[src/rtl/arith_pkg.sv]
// Shared arithmetic types and defaults for the adder/subtractor datapath.
package arith_pkg;

  localparam int unsigned DEFAULT_WIDTH = 64;

  typedef struct packed {
    logic bout;
    logic zero;
    logic neg;
    logic ovf;
  } arith_flags_t;

endpackage

[src/rtl/bk_prefix_net.sv]
// Brent-Kung prefix carry network: up-sweep then down-sweep over (g, p),
// with cin folded into bit 0 so every group generate is a carry.
module bk_prefix_net
  import arith_pkg::*;
#(
  parameter int unsigned WIDTH = DEFAULT_WIDTH
) (
  input  logic [WIDTH-1:0] g,
  input  logic [WIDTH-1:0] p,
  input  logic             cin,
  output logic [WIDTH:0]   carry
);

  localparam int LEVELS = $clog2(WIDTH);
  localparam int NL     = 2 * LEVELS - 1;

  logic [WIDTH-1:0] gs [0:NL];
  logic [WIDTH-1:0] ps [0:NL-1];

  assign gs[0] = {g[WIDTH-1:1], g[0] | (p[0] & cin)};
  assign ps[0] = p;

  // Levels 1..LEVELS form the up-sweep; the rest fill in the gaps top-down.
  for (genvar lvl = 1; lvl <= NL; lvl++) begin : g_level
    localparam int K    = (lvl <= LEVELS) ? lvl : 2 * LEVELS - lvl;
    localparam int SPAN = 1 << K;
    localparam int D    = SPAN / 2;
    for (genvar i = 0; i < WIDTH; i++) begin : g_bit
      localparam bit COMB = (lvl <= LEVELS) ? (((i + 1) % SPAN) == 0)
                                            : ((((i + 1) % SPAN) == D) && (i >= SPAN));
      if (COMB) begin : g_op
        assign gs[lvl][i] = gs[lvl-1][i] | (ps[lvl-1][i] & gs[lvl-1][i-D]);
        if (lvl < NL) begin : g_p
          assign ps[lvl][i] = ps[lvl-1][i] & ps[lvl-1][i-D];
        end
      end else begin : g_pass
        assign gs[lvl][i] = gs[lvl-1][i];
        if (lvl < NL) begin : g_p
          assign ps[lvl][i] = ps[lvl-1][i];
        end
      end
    end
  end

  assign carry = {gs[NL], cin};

endmodule

[src/rtl/brent_kung_sub_pipe.sv]
// Two-stage pipelined subtractor diff = a - b - bin on a Brent-Kung carry
// network, with valid/ready handshake and borrow/zero/neg/overflow flags.
module brent_kung_sub_pipe
  import arith_pkg::*;
#(
  parameter int unsigned WIDTH = DEFAULT_WIDTH
) (
  input  logic             clk,
  input  logic             rst,
  input  logic             in_valid,
  output logic             in_ready,
  input  logic [WIDTH-1:0] a,
  input  logic [WIDTH-1:0] b,
  input  logic             bin,
  output logic             out_valid,
  input  logic             out_ready,
  output logic [WIDTH-1:0] diff,
  output logic             bout,
  output logic             zero,
  output logic             neg,
  output logic             ovf
);

  logic             adv;
  logic             v1, v2;
  logic [WIDTH-1:0] g1, p1;
  logic             a_msb1, b_msb1, cin1;
  logic [WIDTH:0]   carry;
  logic [WIDTH-1:0] sum;
  arith_flags_t     flags_d, flags_q;
  logic [WIDTH-1:0] diff_q;

  // A stall freezes both stages together; bubbles are not squeezed out.
  assign adv = !v2 || out_ready;

  always_ff @(posedge clk) begin
    if (rst) begin
      v1 <= 1'b0;
      v2 <= 1'b0;
    end else if (adv) begin
      v1 <= in_valid;
      v2 <= v1;
    end
  end

  always_ff @(posedge clk) begin
    if (adv) begin
      g1     <= a & ~b;
      p1     <= a ^ ~b;
      a_msb1 <= a[WIDTH-1];
      b_msb1 <= b[WIDTH-1];
      cin1   <= ~bin;
      diff_q  <= sum;
      flags_q <= flags_d;
    end
  end

  bk_prefix_net #(.WIDTH(WIDTH)) u_prefix (
    .g     (g1),
    .p     (p1),
    .cin   (cin1),
    .carry (carry)
  );

  assign sum = p1 ^ carry[WIDTH-1:0];

  always_comb begin
    flags_d      = '0;
    flags_d.bout = ~carry[WIDTH];
    flags_d.zero = (sum == '0);
    flags_d.neg  = sum[WIDTH-1];
    flags_d.ovf  = (a_msb1 != b_msb1) && (sum[WIDTH-1] != a_msb1);
  end

  assign in_ready  = adv;
  assign out_valid = v2;
  assign diff      = diff_q;
  assign bout      = flags_q.bout;
  assign zero      = flags_q.zero;
  assign neg       = flags_q.neg;
  assign ovf       = flags_q.ovf;

endmodule
[config.mk]
export PLATFORM = ihp-sg13g2
export DESIGN_NAME = brent_kung_sub_pipe
export DESIGN_NICKNAME = d
export VERILOG_FILES = /design/src/rtl/arith_pkg.sv /design/src/rtl/bk_prefix_net.sv /design/src/rtl/brent_kung_sub_pipe.sv
export SDC_FILE = /design/constraint.sdc
export NUM_CORES = 1
export LEC_CHECK = 0
export BUFFER_PORTS_ARGS = -buffer_cell sg13g2_buf_2
export CAP_MARGIN = 20
export CORE_MARGIN = 17
export CORE_UTILIZATION = 60
export DETAILED_ROUTE_END_ITERATION = 16
export GPL_TIMING_DRIVEN = 0
export PLACE_DENSITY = 0.95
export SETUP_SLACK_MARGIN = 0.2
export SLEW_MARGIN = 15
export SYNTH_ARGS = -nofsm -noshare
export SYNTH_HDL_FRONTEND = slang
export SYNTH_SLANG_ARGS = --single-unit
[constraint.sdc]
create_clock -name clk -period 6.8 [get_ports clk]
set_input_delay 1.36 -clock clk [delete_from_list [all_inputs] [get_ports clk]]
set_output_delay 1.36 -clock clk [all_outputs]
set_load 0.02 [all_outputs]
[ihp-sg13g2_excerpts/config.mk]
# Some lines of ihp-sg13g2/config.mk
# The design's config.mk overrides what is set with ?=.
export DONT_USE_CELLS += \
sg13g2_lgcp_1 \
sg13g2_sighold \
sg13g2_slgcp_1 \
sg13g2_dfrbp_2
export CORE_MARGIN ?= 17.5
export PLACE_DENSITY ?= 0.65
export MIN_ROUTING_LAYER    ?= Metal2
export MAX_ROUTING_LAYER    ?= Metal5
[ihp-sg13g2_excerpts/tech.lef]
# Some lines of ihp-sg13g2/lef/sg13g2_tech.lef
LAYER Metal1
  TYPE ROUTING ;
  DIRECTION HORIZONTAL ;
  PITCH 0.42 ;
  WIDTH 0.16 ;
END Metal1
LAYER Metal2
  TYPE ROUTING ;
  DIRECTION VERTICAL ;
  PITCH 0.48 ;
  WIDTH 0.20 ;
END Metal2
LAYER Metal3
  TYPE ROUTING ;
  DIRECTION HORIZONTAL ;
  PITCH 0.42 ;
  WIDTH 0.20 ;
END Metal3
LAYER Metal4
  TYPE ROUTING ;
  DIRECTION VERTICAL ;
  PITCH 0.48 ;
  WIDTH 0.20 ;
END Metal4
LAYER Metal5
  TYPE ROUTING ;
  DIRECTION HORIZONTAL ;
  PITCH 0.42 ;
  WIDTH 0.20 ;
END Metal5
# Some lines of ihp-sg13g2/lef/sg13g2_stdcell.lef
SITE CoreSite
  CLASS CORE ;
  SIZE 0.48 BY 3.78 ;
END CoreSite
[ihp-sg13g2_excerpts/setRC.tcl]
# Some lines of ihp-sg13g2/setRC.tcl
# kohm/um and pF/um, for estimates until the routed wires are extracted.
set_layer_rc -layer Metal2 -resistance 2.53519E-03 -capacitance 1.69121E-04
set_layer_rc -layer Metal3 -resistance 1.54329E-03 -capacitance 1.82832E-04
set_layer_rc -layer Metal4 -resistance 6.31424E-04 -capacitance 1.66454E-04
set_layer_rc -layer Metal5 -resistance 6.84051E-04 -capacitance 8.57431E-05
set_wire_rc -signal -resistance 2.07259E-03 -capacitance 1.73072E-04
set_wire_rc -clock -resistance 2.48603E-03 -capacitance 1.44812E-04
[ihp-sg13g2_excerpts/cells.lib]
/* Parts of the Liberty data used for synthesis and timing (excerpt, values as in the source).
   Cells: for some kinds of gate, the type with the most instances after synthesis of the first run.
   Some cells of the worst setup path after synthesis of the first run are included. Some of that
   path's arcs have their delay table, in full. Other cells, attributes and tables are omitted. */
/* ihp-sg13g2/lib/sg13g2_stdcell_typ_1p20V_25C.lib */
library (sg13g2_stdcell_typ_1p20V_25C) {
  delay_model : table_lookup;
  capacitive_load_unit (1,pf);
  leakage_power_unit : "1pW";
  time_unit : "1ns";
  voltage_unit : "1V";
  nom_temperature : 25;
  nom_voltage : 1.2;
  operating_conditions (sg13g2_stdcell_typ_1p20V_25C) {
    process : 1;
    temperature : 25;
    voltage : 1.2;
  }
  lu_table_template (TIMING_DELAY_7x7ds1) {
    variable_1 : input_net_transition;
    variable_2 : total_output_net_capacitance;
  }
  cell (sg13g2_a21oi_1) {
    area : 9.072;
    cell_leakage_power : 114.477;
    pin (Y) {
      direction : "output";
      function : "!((A1*A2)+B1)";
      max_capacitance : 0.3;
    }
    pin (A1) {
      direction : "input";
      capacitance : 0.00301392;
    }
    pin (A2) {
      direction : "input";
      capacitance : 0.00304949;
    }
    pin (B1) {
      direction : "input";
      capacitance : 0.00287829;
    }
  }
  cell (sg13g2_buf_1) {
    area : 7.2576;
    pin (X) {
      direction : "output";
      function : "A";
      max_capacitance : 0.3;
      timing () {
        related_pin : "A";
        timing_sense : positive_unate;
        timing_type : combinational;
        cell_fall (TIMING_DELAY_7x7ds1) {
          index_1 ("0.0186, 0.0966, 0.174, 0.3294, 0.6408, 1.263, 2.5074");
          index_2 ("0.001, 0.0234, 0.039, 0.0648, 0.108, 0.18, 0.3");
          values ( \
            "0.0526983, 0.107891, 0.142774, 0.200168, 0.296146, 0.455843, 0.722237", \
            "0.0854813, 0.142136, 0.177085, 0.234525, 0.330515, 0.491617, 0.756459", \
            "0.105421, 0.163464, 0.198522, 0.256115, 0.352066, 0.511884, 0.778005", \
            "0.132725, 0.194589, 0.229552, 0.287209, 0.383192, 0.54323, 0.809102", \
            "0.16867, 0.237272, 0.27227, 0.32979, 0.425438, 0.585066, 0.851331", \
            "0.212305, 0.292907, 0.329177, 0.387075, 0.482603, 0.641712, 0.908017", \
            "0.262584, 0.362418, 0.402889, 0.463657, 0.559591, 0.719389, 0.985341" \
          );
        }
      }
    }
    pin (A) {
      direction : "input";
      capacitance : 0.00226339;
    }
  }
  cell (sg13g2_dfrbpq_1) {
    area : 48.9888;
    cell_leakage_power : 510.516;
    pin (Q) {
      direction : "output";
      function : "IQ";
      max_capacitance : 0.3;
    }
    pin (CLK) {
      direction : "input";
      capacitance : 0.00276968;
    }
    pin (D) {
      direction : "input";
      capacitance : 0.00141962;
    }
    pin (RESET_B) {
      direction : "input";
      capacitance : 0.00508666;
    }
    ff (IQ,IQN) {
      clear : "RESET_B'";
      clocked_on : "CLK";
      next_state : "D";
    }
  }
  cell (sg13g2_inv_1) {
    area : 5.4432;
    pin (Y) {
      direction : "output";
      function : "!(A)";
      max_capacitance : 0.3;
      timing () {
        related_pin : "A";
        timing_sense : negative_unate;
        timing_type : combinational;
        cell_rise (TIMING_DELAY_7x7ds1) {
          index_1 ("0.0186, 0.0966, 0.174, 0.3294, 0.6408, 1.263, 2.5074");
          index_2 ("0.001, 0.0234, 0.039, 0.0648, 0.108, 0.18, 0.3");
          values ( \
            "0.0205647, 0.0848969, 0.128137, 0.199515, 0.318905, 0.518173, 0.849492", \
            "0.0398334, 0.127379, 0.172342, 0.243951, 0.363448, 0.563548, 0.894211", \
            "0.0494593, 0.16103, 0.211237, 0.285953, 0.405855, 0.604919, 0.93662", \
            "0.06145, 0.213087, 0.276414, 0.363301, 0.491278, 0.693125, 1.02497", \
            "0.0755205, 0.288689, 0.374069, 0.487653, 0.64212, 0.86334, 1.20383", \
            "0.0904964, 0.386189, 0.508826, 0.663145, 0.869187, 1.1435, 1.52963", \
            "0.103076, 0.507299, 0.680755, 0.904929, 1.19043, 1.56201, 2.05537" \
          );
        }
      }
    }
    pin (A) {
      direction : "input";
      capacitance : 0.00286745;
    }
  }
  cell (sg13g2_nand2_1) {
    area : 7.2576;
    cell_leakage_power : 81.2456;
    pin (Y) {
      direction : "output";
      function : "!(A*B)";
      max_capacitance : 0.3;
    }
    pin (A) {
      direction : "input";
      capacitance : 0.00288593;
    }
    pin (B) {
      direction : "input";
      capacitance : 0.00297812;
    }
  }
  cell (sg13g2_nor2_1) {
    area : 7.2576;
    cell_leakage_power : 82.9235;
    pin (Y) {
      direction : "output";
      function : "!(A+B)";
      max_capacitance : 0.3;
    }
    pin (A) {
      direction : "input";
      capacitance : 0.00304068;
    }
    pin (B) {
      direction : "input";
      capacitance : 0.00291906;
    }
  }
  cell (sg13g2_nor2b_1) {
    area : 9.072;
    pin (Y) {
      direction : "output";
      function : "!(A+!B_N)";
      max_capacitance : 0.3;
      timing () {
        related_pin : "A";
        timing_sense : negative_unate;
        timing_type : combinational;
        cell_fall (TIMING_DELAY_7x7ds1) {
          index_1 ("0.0186, 0.0966, 0.174, 0.3294, 0.6408, 1.263, 2.5074");
          index_2 ("0.001, 0.0234, 0.039, 0.0648, 0.108, 0.18, 0.3");
          values ( \
            "0.0218649, 0.0737125, 0.108211, 0.165156, 0.260477, 0.419347, 0.684112", \
            "0.0430792, 0.119788, 0.157283, 0.215415, 0.310776, 0.469645, 0.734273", \
            "0.0544813, 0.15415, 0.198173, 0.261727, 0.359744, 0.518857, 0.783385", \
            "0.0687593, 0.205549, 0.262289, 0.339516, 0.449647, 0.615229, 0.880707", \
            "0.0872191, 0.280762, 0.358065, 0.460062, 0.597672, 0.79008, 1.07372", \
            "0.108967, 0.384378, 0.495463, 0.635317, 0.822715, 1.06855, 1.40809", \
            "0.130693, 0.515384, 0.677396, 0.882971, 1.1426, 1.48354, 1.92662" \
          );
        }
      }
    }
    pin (A) {
      direction : "input";
      capacitance : 0.00292348;
    }
    pin (B_N) {
      direction : "input";
      capacitance : 0.00226593;
    }
  }
  cell (sg13g2_o21ai_1) {
    area : 9.072;
    cell_leakage_power : 126.64;
    pin (Y) {
      direction : "output";
      function : "!((A1+A2)*B1)";
      max_capacitance : 0.3;
    }
    pin (A1) {
      direction : "input";
      capacitance : 0.00337155;
    }
    pin (A2) {
      direction : "input";
      capacitance : 0.0033406;
    }
    pin (B1) {
      direction : "input";
      capacitance : 0.00320963;
    }
  }
}
# Word-level counts from Yosys, hierarchy flattened
# Index checks and enable logic that the tools add are counted.
[totals]
out_inout_bits = 70
reg_bits = 201
inputBits = 133
wordCells = 323
[op_classes]
n_eq_ne = 2
n_reduce_logical = 4
bitwise_logic = 305
[ops]
columns = ["op", "count"]
rows = [
  ["$and A1 B1 Y1", 178],
  ["$xor A64 B64 Y64", 2],
  ["$or A1 B1 Y1", 121],
  ["$and A64 B64 Y64", 1],
  ["$logic_not A64 Y1", 1],
  ["$not A64 Y64", 1],
  ["$ne A1 B1 Y1", 2],
  ["$not A1 Y1", 2],
  ["$logic_and A1 B1 Y1", 1],
  ["$logic_not A1 Y1", 1],
  ["$logic_or A1 B1 Y1", 1],
]

# Depth between registers and ports, before layout
# Gate-level depths: netlist of the first run.
[depth]
depth_word = 25
ltp_mapped = 16
mapped_depth_nobuf = 13

# Hierarchy
# A second synthesis of the first run with hierarchy kept.
[unflattened]
hier_cells = 1074
hier_area_um2 = 18294.6
[by_module_without_submodules]
columns = ["mod", "seq_area_each_um2", "instances", "cells_each", "area_each_um2"]
rows = [
  ["brent_kung_sub_pipe", 9797.8, 1, 867, 16233.4],
  ["bk_prefix_net", 0.0, 1, 207, 2061.1],
]

# Worst setup path after synthesis of the first run
# OpenSTA, ideal clock, no wires.
[synth_path]
path_type = "in2out"
from = "input out_ready"
to = "output in_ready"
path_slack_ns = 3.481
arrival_ns = 1.959
required_ns = 5.440
path_buffers = 4
path_stages = 6
path_cell_list = "nor2b_1 buf_1 inv_1 buf_1 buf_1 buf_1"
[synth_between]
elab_chain_len = 1
[synth_lines]
columns = ["item", "line", "source"]
rows = [
  ["from (decl)", "brent_kung_sub_pipe.sv:16", "input logic out_ready,"],
  ["$logic_or A1 B1 Y1", "brent_kung_sub_pipe.sv:34", "assign adv = !v2 || out_ready;"],
  ["to (decl)", "brent_kung_sub_pipe.sv:11", "output logic in_ready,"],
]
# Every way passes these cells.

# Final worst setup path of the first run
# Ends and elaborated chain as after synthesis.

# Use of the excerpt's cells after synthesis of the first run
[synth_cells_by_type]
columns = ["cell", "count", "area_um2"]
rows = [
  ["dfrbpq_1", 200, 9797.8],
  ["a21oi_1", 154, 1397.1],
  ["o21ai_1", 116, 1052.4],
  ["nand2_1", 109, 791.1],
  ["nor2_1", 96, 696.7],
  ["buf_1", 73, 529.8],
  ["inv_1", 43, 234.1],
  ["nor2b_1", 11, 99.8],
  ["types not in the excerpt (25)", 392, 4864.1],
  ["all cells", 1194, 19462.8],
]

# Cell delays on the worst setup path before layout of the first run
# OpenSTA, ideal clock, no wires.
[synth_launch]
path_type = "in2out"
port_arrival_ns = 1.3600
[synth_path_arcs]
columns = ["cell", "pins", "edges", "in_slew_ns", "fanout", "load_cap_pF", "arc_delay_ns", "t_out_ns"]
rows = [
  ["nor2b_1", "A -> Y", "rise -> fall", 0.0000, 1, 0.0022, 0.0193, 1.3793],
  ["buf_1", "A -> X", "fall -> fall", 0.0231, 4, 0.0095, 0.0756, 1.4549],
  ["inv_1", "A -> Y", "fall -> rise", 0.0393, 1, 0.0023, 0.0298, 1.4847],
  ["buf_1", "A -> X", "rise -> rise", 0.0221, 9, 0.0212, 0.1105, 1.5952],
  ["buf_1", "A -> X", "rise -> rise", 0.0951, 10, 0.0229, 0.1472, 1.7424],
  ["buf_1", "A -> X", "rise -> rise", 0.1022, 10, 0.0469, 0.2164, 1.9587],
]
[synth_path_end]
arrival_ns = 1.9587
required_ns = 5.4400
path_slack_ns = 3.4813

==> results of run 1 <==
==> per-layer routing <==
| metal | vias up | global-route usage (%) | wire [µm] |
|---|---|---|---|
| Metal4 | 7 | 0.848 | 3270 |
| Metal3 | 483 | 20.1 | 19700 |
| Metal5 | - | 0 | 33 |
| Metal1 | 4977 | - | - |
| Metal2 | 4649 | 35.5 | 24700 |
==> Yosys cell counts, types with 2 or more instances <==
master    number  area share [%]
nor2_1        96             3.6
nor2b_1       11            0.51
buf_4          3            0.22
dfrbpq_1     200              50
nand4_1       10            0.56
xnor2_1       46             3.4
o21ai_1      116             5.4
buf_8          2            0.24
and4_1         4            0.30
nand2_1      109             4.1
and3_1         4            0.26
nor3_1         9            0.42
a21o_1        26             1.7
a21oi_1      154             7.2
a221oi_1      12            0.89
or2_1          8            0.37
nor4_1         6            0.34
or4_1          5            0.37
and2_1        22             1.0
inv_1         43             1.2
mux2_1        29             2.7
a21oi_2        4            0.30
nand3_1       13            0.61
or3_1          8            0.52
buf_1         73             2.7
nand2b_1      88             4.1
xor2_1        72             5.4
nand3b_1      10            0.65
a22oi_1        7            0.39
==> state kept, by name, summed over array words and instances (netlist names) <==
register / count
a_msb1: 1
g1: 64
neg: 1
zero: 1
p1: 64
diff: 63
b_msb1: 1
v1: 1
cin1: 1
ovf: 1
bout: 1
out_valid: 1
==> cell families (layout without fill, tap and decap cells) <==
group | count (synthesis) | count (layout) | share of synthesized area (%)
buffers and inverters | 122 | 424 | 4.44
muxes | 29 | 29 | 2.70
and+or+nand+nor | 404 | 404 | 17.7
xor gates and xnor gates | 118 | 118 | 8.80
AOI/OAI and AO/OA | 320 | 320 | 15.9
other | 1 | 200 | 0.0373
DFF | 200 | 200 | 50.3
==> worst max-delay path by stage <==
stage	end	slack [ns]
2_1_floorplan	in_ready	3.48
5_1_grt	in_ready	2.58
6_report	in_ready	2.69
4_1_cts	in_ready	2.68
3_5_place_dp	in_ready	2.70
3_3_place_gp	in_ready	2.94
==> per-stage QoR <==
step | instances | setup WS (ns) | util [%] | hold slack [ns]
after floorplan | 1393 | 3.48 | - | 0.261
after global placement | 1595 | 2.94 | 71.3 | 0.271
after detailed placement | 1638 | 2.70 | 72.3 | 0.279
after CTS | 1695 | 2.68 | 77.1 | 0.287
after global routing | 1695 | 2.58 | 77.1 | 0.300
final | 1695 | 2.69 | 77.1 | 0.283
==> area by class of cell <==
| class | count | area, µm² |
|---|---|---|
| flip-flops and latches | 200 | 9800 |
| multi-input cells | 871 | 8790 |
| fillers | 1318 | 7290 |
| repair buffers | 245 | 2140 |
| clock buffers | 49 | 1500 |
| tie cells | 200 | 1450 |
| plain buffers | 79 | 630 |
| inverters | 43 | 234 |
| clock inverters | 8 | 43.5 |
==> worst reg2reg max path, stage delays in order, from the launching register on <==
cell and delay, ns:
dfrbpq_1 0.22, a21o_2 0.19, a221oi_1 0.27, or3_1 0.17
buf_2 0.10, nand2_1 0.17, a221oi_1 0.20, buf_4 0.14
buf_1 0.18, a21oi_2 0.14, o21ai_1 0.31, a21oi_2 0.16
o21ai_1 0.27, a21oi_2 0.14, xor2_1 0.22, nand4_1 0.16
nand3_1 0.07
==> power groups by stage <==
| stage | clock (mW) | sequential, mW | combinational (mW) |
|---|---|---|---|
| after floorplan | 0 | 1.91 | 0.284 |
| after global placement | 0 | 1.86 | 0.525 |
| after detailed placement | 0 | 1.87 | 0.551 |
| after CTS | 1.06 | 1.86 | 0.559 |
| after global routing | 1.11 | 1.88 | 0.611 |
| final | 1.06 | 1.86 | 0.566 |
==> qor.txt, run 1 <==
clock skew - 0.00669 ns
crit path launch - out_ready
Gate power share - 16.2%
Hold EP - g1[50]
cts hold-fix bufs - 0
total power - 3.50 mW
dpl hpwl - 37,800 µm
Syn Area/Cell - 16.3 µm²
Crit path buffers/inverters - 10
worst setup path category - input pin to output port
CTS tree - done
CP delay by family, top - buffers and inverters
reg-to-reg endpoint - ovf
I/O pin cnt - 203
crit start category - input pin
total CTS buffers - 49
grt ovf - 0
hold depth - 2
share of layout cells above drive strength 1 - 15.5%
Max Slew Vio Count - 0
Flop pwr share - 53.4%
Hold Path Origin - g1[50]
internal power - 2.73 mW
Final setup violation count - 0
Detail Route Antenna Nets - 0
Initial Utilization - 61.0%
WL/cell - 28.1 µm
Crit path largest cell delay - 0.24 ns
DR vias - 10,100
slowest CP cell - buf_1
DIE AREA - 45,800 µm²
clock root cell - buf_8
switch share - 22.0%
vias in the first global route - 10,000
first-pass GRT wire length - 71,200 µm
design area - 24,600 µm²
Placeable Area - 31,900 µm²
RSZ-0062 raised after global routing - no
Ant. Diodes - 0
post-synthesis sequential area ratio - 50.3%
crit end category - output port
vias per inst - 5.97
CTS Sinks - 200
status - finished with violations
# Taps - 0
reg-to-reg startpoint - p1[0]
worst-path maximum fanout - 8
# DRC - 0
Arr. time, crit path - 2.75 ns
Required @ worst endpoint - 5.44 ns
FF-to-FF path depth - 16
cell depth of the worst setup path - 11
DIE HEIGHT - 214 µm
Syn. warnings - 1
H-tree levels - 5
Post-synth top flop - dfrbpq_1
gpl congestion - 0.526
Cell variety after synth - 33
Tightest Hold Check Type - register to register
fin crit share - 60.5%
CTS Buffer Depth - 3
worst vdd ir - 3060 µV
Pleak - 635 nW
Final min period - 4.11 ns
failing checks - max-fanout violations
clock share of power - 30.5%
most common cell after layout, fill and taps aside - buf_2
switching pwr - 0.769 mW
fmax - 243 MHz
row cnt - 47
slew at the pin with the worst max-slew slack - 0.377 ns
Final Hold Fails - 0
Syn Inst Count - 1,194
setup tns final - 0 ns
Clock Pin Slew Worst Setup and Hold Paths - 0.03 ns
Worst path most repeated cell - buf_1
worst reg2reg setup slack - 3.58 ns
drt total wl - 47,700 µm
initial antenna violation count - 0
Synth Register Bits - 200
NumNets Final - 1,822
pin count of the biggest net entering global routing - 17
worst skew pair latency - 0.38 ns
Area after DPL - 23,100 µm²
max-cap violation count - 0
Relative slew margins - 85.0%
worst-path cell chain - buf_2 > nor2b_1 > buf_1 > inv_1 > buf_1 > buf_1 > buf_1 > buf_1 > buf_1 > buf_1 > buf_2
initial DRC count - 879
area grow syn2layout - 26.4%
Synth Cell Area - 19,500 µm²
max-fanout violation count - 1
post-CTS setup buffers - 0
total track usage - 13.7%
Post-CTS Resized - 0
Cell Pwr Density - 142 nW/µm²
I/O Buffers - 202
Die Width - 214 µm
most frequent cells in the layout - 203 x buf_2, 200 x dfrbpq_1, 200 x tiehi, 154 x a21oi_1
1st-pass router iterations - 5
(Power assumes the default switching activity.)
==> run 2: changes to the inputs <==
--- a/config.mk
+++ b/config.mk
@@ -8,10 +8,10 @@
 export BUFFER_PORTS_ARGS = -buffer_cell sg13g2_buf_2
 export CAP_MARGIN = 20
 export CORE_MARGIN = 17
-export CORE_UTILIZATION = 60
+export CORE_UTILIZATION = 57
 export DETAILED_ROUTE_END_ITERATION = 16
 export GPL_TIMING_DRIVEN = 0
-export PLACE_DENSITY = 0.95
+export PLACE_DENSITY = 0.93
 export SETUP_SLACK_MARGIN = 0.2
 export SLEW_MARGIN = 15
 export SYNTH_ARGS = -nofsm -noshare
==> constraint.sdc (replaced) <==
create_clock -name clk -period 4.1 [get_ports clk]
set_input_delay 0.82 -clock clk [delete_from_list [all_inputs] [get_ports clk]]
set_output_delay 0.82 -clock clk [all_outputs]
set_load 0.02 [all_outputs]
==> run 2 against run 1 <==
Net effect: the run still ends with max-fanout violations unresolved; final cell count stayed put; sequential cell count is the same; register-to-register slack lost 2.7 ns; power increased by 66%; non-clock buffer count unchanged; setup slack worse by 1.8 ns; critical path type is now register to register; largest cell class unchanged.
==> qor.txt, run 2 (synthesis results as in run 1) <==
slowest CP cell - o21ai_1
worst-path maximum fanout - 8
Final setup violation count - 0
Tightest Hold Check Type - register to register
initial antenna violation count - 0
Detail Route Antenna Nets - 0
cts hold-fix bufs - 0
worst skew pair latency - 0.38 ns
worst-path cell chain - a21o_2 > a221oi_1 > or3_1 > buf_2 > nand2_1 > a221oi_1 > buf_4 > buf_1 > a21oi_2 > o21ai_1 > a21oi_2 > o21ai_1 > a21oi_2 > xor2_1 > nor3_1 > a21o_1
Clock Pin Slew Worst Setup and Hold Paths - 0.03 ns
Die Width - 219 µm
Crit path largest cell delay - 0.31 ns
total track usage - 13.1%
# DRC - 0
gpl congestion - 0.537
fillcell total - 1,440
row cnt - 48
Relative slew margins - 85.1%
Post-CTS Resized - 0
vias per inst - 5.90
Final Hold Fails - 0
area grow syn2layout - 26.4%
dpl hpwl - 38,600 µm
share of layout cells above drive strength 1 - 15.5%
Ant. Diodes - 0
fmax - 311 MHz
1st-pass router iterations - 5
DIE AREA - 47,900 µm²
setup tns final - 0 ns
Max Slew Vio Count - 0
fin crit share - 78.5%
most frequent cells in the layout - 203 x buf_2, 200 x dfrbpq_1, 200 x tiehi, 154 x a21oi_1
initial DRC count - 736
Initial Utilization - 58.2%
DR vias - 10,000
failing checks - max-fanout violations
Metal4 Usage GRT - 1.26%
GRT busiest layer - Metal2
WL/cell - 28.2 µm
vias in the first global route - 10,000
grt Metal2 use - 33.8%
CTS Sinks - 200
Crit path buffers/inverters - 3
Final min period - 3.22 ns
status - finished with violations
crit start category - register
CTS tree - done
pin count of the biggest net entering global routing - 17
I/O pin cnt - 203
NumNets Final - 1,822
Cell Pwr Density - 235 nW/µm²
clock root cell - buf_8
post-CTS setup buffers - 0
most common cell after layout, fill and taps aside - buf_2
crit end category - register
CTS Buffer Depth - 3
CP delay by family, top - compound AO/OA/AOI/OAI gates
max-cap violation count - 0
total CTS buffers - 49
Placeable Area - 33,400 µm²
I/O Buffers - 202
Pleak - 726 nW
first-pass GRT wire length - 71,500 µm
Area after DPL - 23,100 µm²
grt ovf - 0
slew at the pin with the worst max-slew slack - 0.373 ns
clock skew - 0.0124 ns
drt total wl - 47,800 µm
Required @ worst endpoint - 4.36 ns
DIE HEIGHT - 219 µm
RSZ-0062 raised after global routing - no
max-fanout violation count - 1
worst vdd ir - 4590 µV
H-tree levels - 5
worst setup path category - register to register
Worst path most repeated cell - a21oi_2
# Taps - 0
Arr. time, crit path - 3.48 ns
GR Layer Usage Metal3 - 19.2%
design area - 24,600 µm²
-- run 2: cell counts in the layout (fill, tap and decap cells not counted) --
Identical to the previous run, type by type.
-- run 2: where the power goes --
group | switching, mW | internal [mW] | total, mW
clock | 0.601 | 1.16 | 1.77
sequential | 0.123 | 2.96 | 3.09
combinational | 0.544 | 0.392 | 0.936
-- run 2: tightest hold or removal path, cell delays in order (launching register included) --
cell	delay [ns]
dfrbpq_1	0.17
nand2_1	0.04
o21ai_1	0.04
-- run 2: layer usage --
| layer | vias to the layer above | routed length, µm |
|---|---|---|
| Metal5 | - | 97 |
| Metal4 | 8 | 3450 |
| Metal3 | 442 | 19400 |
| Metal2 | 4579 | 24900 |
| Metal1 | 4979 | - |
-- run 2: through the flow --
stage / std cells / setup WS, ns / total power [mW] / utilization, % / hold WS [ns]
floorplan: 1393 / 1.71 / 3.64 / - / 0.261
global placement: 1595 / 0.838 / 3.96 / 68.0 / 0.271
detailed placement: 1638 / 0.785 / 4.02 / 68.9 / 0.276
CTS: 1695 / 0.928 / 5.78 / 73.6 / 0.284
global route: 1695 / 0.613 / 5.97 / 73.6 / 0.300
finish: 1695 / 0.883 / 5.79 / 73.6 / 0.280
-- run 2: final cells by class --
type	instances	area (µm²)	area share, %
Buffer	79	630	2.56
Clock buffer	49	1500	6.11
Sequential cell	200	9800	39.8
Multi-Input combinational cell	871	8790	35.8
Inverter	43	234	0.951
Clock inverter	8	43.5	0.177
Timing Repair Buffer	245	2140	8.72
Tie cell	200	1450	5.90
-- run 2: worst paths after layout --
check	end	slack (ns)	from	depth (start not counted)
hold / removal	diff[0]	0.28	diff[0]	2
setup / recovery	zero	0.88	cin1	16
setup reg to reg	zero	0.88	cin1	16
hold reg to reg	diff[0]	0.28	diff[0]	2
==> run 3: changes to the inputs <==
==> constraint.sdc (replaced) <==
create_clock -name clk -period 3.09 [get_ports clk]
set_input_delay 0.618 -clock clk [delete_from_list [all_inputs] [get_ports clk]]
set_output_delay 0.618 -clock clk [all_outputs]
set_load 0.02 [all_outputs]
==> run 3 against run 2 <==
Net effect: the run still ends with max-fanout violations unresolved; fmax increased by 13%; count of clock-buffer cells in the layout unchanged; combinational power increased by 36%; non-clock buffer count increased by 23; setup slack got worse by 0.63 ns; global-route usage increased by 0.061 points; sequential power increased by 33%; first-iteration DRC count increased by 13%; via count increased by 1.3%; clock power increased by 33%; final cell count increased by 1.4%; highest routed layer unchanged; routed wire length increased by 1.4%.
==> qor.txt, run 3 (synthesis results as in run 1) <==
status - finished with violations
failing checks - max-fanout violations
crit start category - register
Metal3 WL - 19,700 µm
# Taps - 0
sequential cell area - 9800 µm²
DR vias - 10,100
Relative slew margins - 85.1%
GR Layer Usage Metal3 - 19.2%
NumNets Final - 1,845
Metal4 Usage GRT - 1.28%
setup ws final - 0.253 ns
Die Width - 219 µm
Area after DPL - 23,100 µm²
fillcell total - 1,419
Final Hold Fails - 0
total CTS buffers - 49
CTS Sinks - 200
fmax - 353 MHz
Crit path largest cell delay - 0.25 ns
area grow syn2layout - 27.7%
Crit path buffers/inverters - 2
Max Slew Vio Count - 0
slew at the pin with the worst max-slew slack - 0.374 ns
grt Metal2 use - 34.0%
DIE HEIGHT - 219 µm
worst-path cell chain - o21ai_1 > a21oi_2 > a221oi_1 > a22oi_1 > a221oi_1 > buf_4 > buf_4 > a21oi_2 > o21ai_1 > o21ai_1 > o21ai_1 > mux2_1 > or4_1 > nor4_2 > a21o_1
gpl congestion - 0.537
Detail Route Antenna Nets - 0
vias per inst - 5.90
crit path launch - g1[19]
worst skew pair latency - 0.38 ns
Metal4 wire len - 3570 µm
# DRC - 0
Metal2 wire length - 25,300 µm
cell depth of the worst setup path - 15
I/O Buffers - 202
I/O pin cnt - 203
row cnt - 48
fin crit share - 91.8%
max-cap violation count - 0
worst setup path category - register to register
WL/cell - 28.3 µm
Hold Path Origin - diff[0]
RSZ-0062 raised after global routing - no
Cell Pwr Density - 310 nW/µm²
worst vdd ir - 9220 µV
grt ovf - 0
fin cells - 1,718
initial DRC count - 830
pre-CTS WS - -0.0232 ns
Ant. Diodes - 0
dpl cells - 1,638
hold_ws - 0.281 ns
total power - 7.72 mW
Arr. time, crit path - 3.10 ns
setup tns final - 0 ns
cts hold-fix bufs - 0
drt total wl - 48,500 µm
total track usage - 13.2%
max-fanout violation count - 1
Final min period - 2.84 ns
dpl hpwl - 38,600 µm
crit end category - register
reg-to-reg startpoint - g1[19]
vias in the first global route - 10,100
clock root cell - buf_8
most frequent cells in the layout - 207 x buf_2, 200 x tiehi, 198 x dfrbpq_1, 152 x a21oi_1, 134 x buf_1
pin count of the biggest net entering global routing - 17
H-tree levels - 5
GRT busiest layer - Metal2
1st-pass router iterations - 5
clock skew - 0.0168 ns
first-pass GRT wire length - 71,800 µm
most common cell after layout, fill and taps aside - buf_2
FF-to-FF path depth - 15
CTS Buffer Depth - 3
Clock Pin Slew Worst Setup and Hold Paths - 0.03 ns
Required @ worst endpoint - 3.35 ns
slowest CP cell - a221oi_1
worst-path maximum fanout - 8
initial antenna violation count - 0
design area - 24,900 µm²
CTS tree - done
multi-input logic area - 8870 µm²
CP delay by family, top - compound AO/OA/AOI/OAI gates
Tightest Hold Check Type - register to register
DIE AREA - 47,900 µm²
Placeable Area - 33,400 µm²
Final setup violation count - 0
Initial Utilization - 58.2%
share of layout cells above drive strength 1 - 16.4%
Worst path most repeated cell - o21ai_1
post-layout util - 74.3%
Pleak - 714 nW
hold depth - 2
run 3: changes by cell type in the layout (fill, tap and decap cells not counted), sizes merged:
cell  previous run  this run
buf            373       396
run 3: cell type report:
| cell class | instances | share of cell area [%] |
|---|---|---|
| tie | 200 | 5.84 |
| multi-input combinational | 871 | 35.7 |
| timing repair buffer | 268 | 9.36 |
| sequential | 200 | 39.4 |
| clock buffer | 49 | 6.05 |
| buffer | 79 | 2.53 |
| inverter | 43 | 0.941 |
| clock inverter | 8 | 0.175 |
run 3: final timing paths:
kind                                 to  slack [ns]
worst max register to register     zero        0.25
worst min register to register  diff[0]        0.28
worst max-delay path               zero        0.25
worst min-delay path            diff[0]        0.28
run 3: power by group:
group	internal [mW]	switching [mW]
clock network	1.55	0.802
logic	0.537	0.736
registers	3.93	0.163
run 3: per-layer routing:
metal   part of all wire [%]  vias to the layer above
Metal1                     -                     5021
Metal2                    52                     4641
Metal3                    40                      472
Metal4                   7.3                        5
Metal5                  0.14                        -
run 3: repair_timing:
| item | 4_1_cts | 5_1_grt |
|---|---|---|
| gates resized for setup | 4 | 11 |
| setup endpoints to repair | 5 | 4 |
| pin swaps | 4 | 25 |
| setup buffers | 5 | 18 |
run 3: worst reg2reg max path, stage by stage (launching register included):
cell	delay, ns
dfrbpq_1	0.21
o21ai_1	0.20
a21oi_2	0.13
a221oi_1	0.25
a22oi_1	0.16
a221oi_1	0.24
buf_4	0.16
buf_4	0.11
a21oi_2	0.09
o21ai_1	0.16
o21ai_1	0.15
o21ai_1	0.19
mux2_1	0.21
or4_1	0.20
nor4_2	0.14
a21o_1	0.13
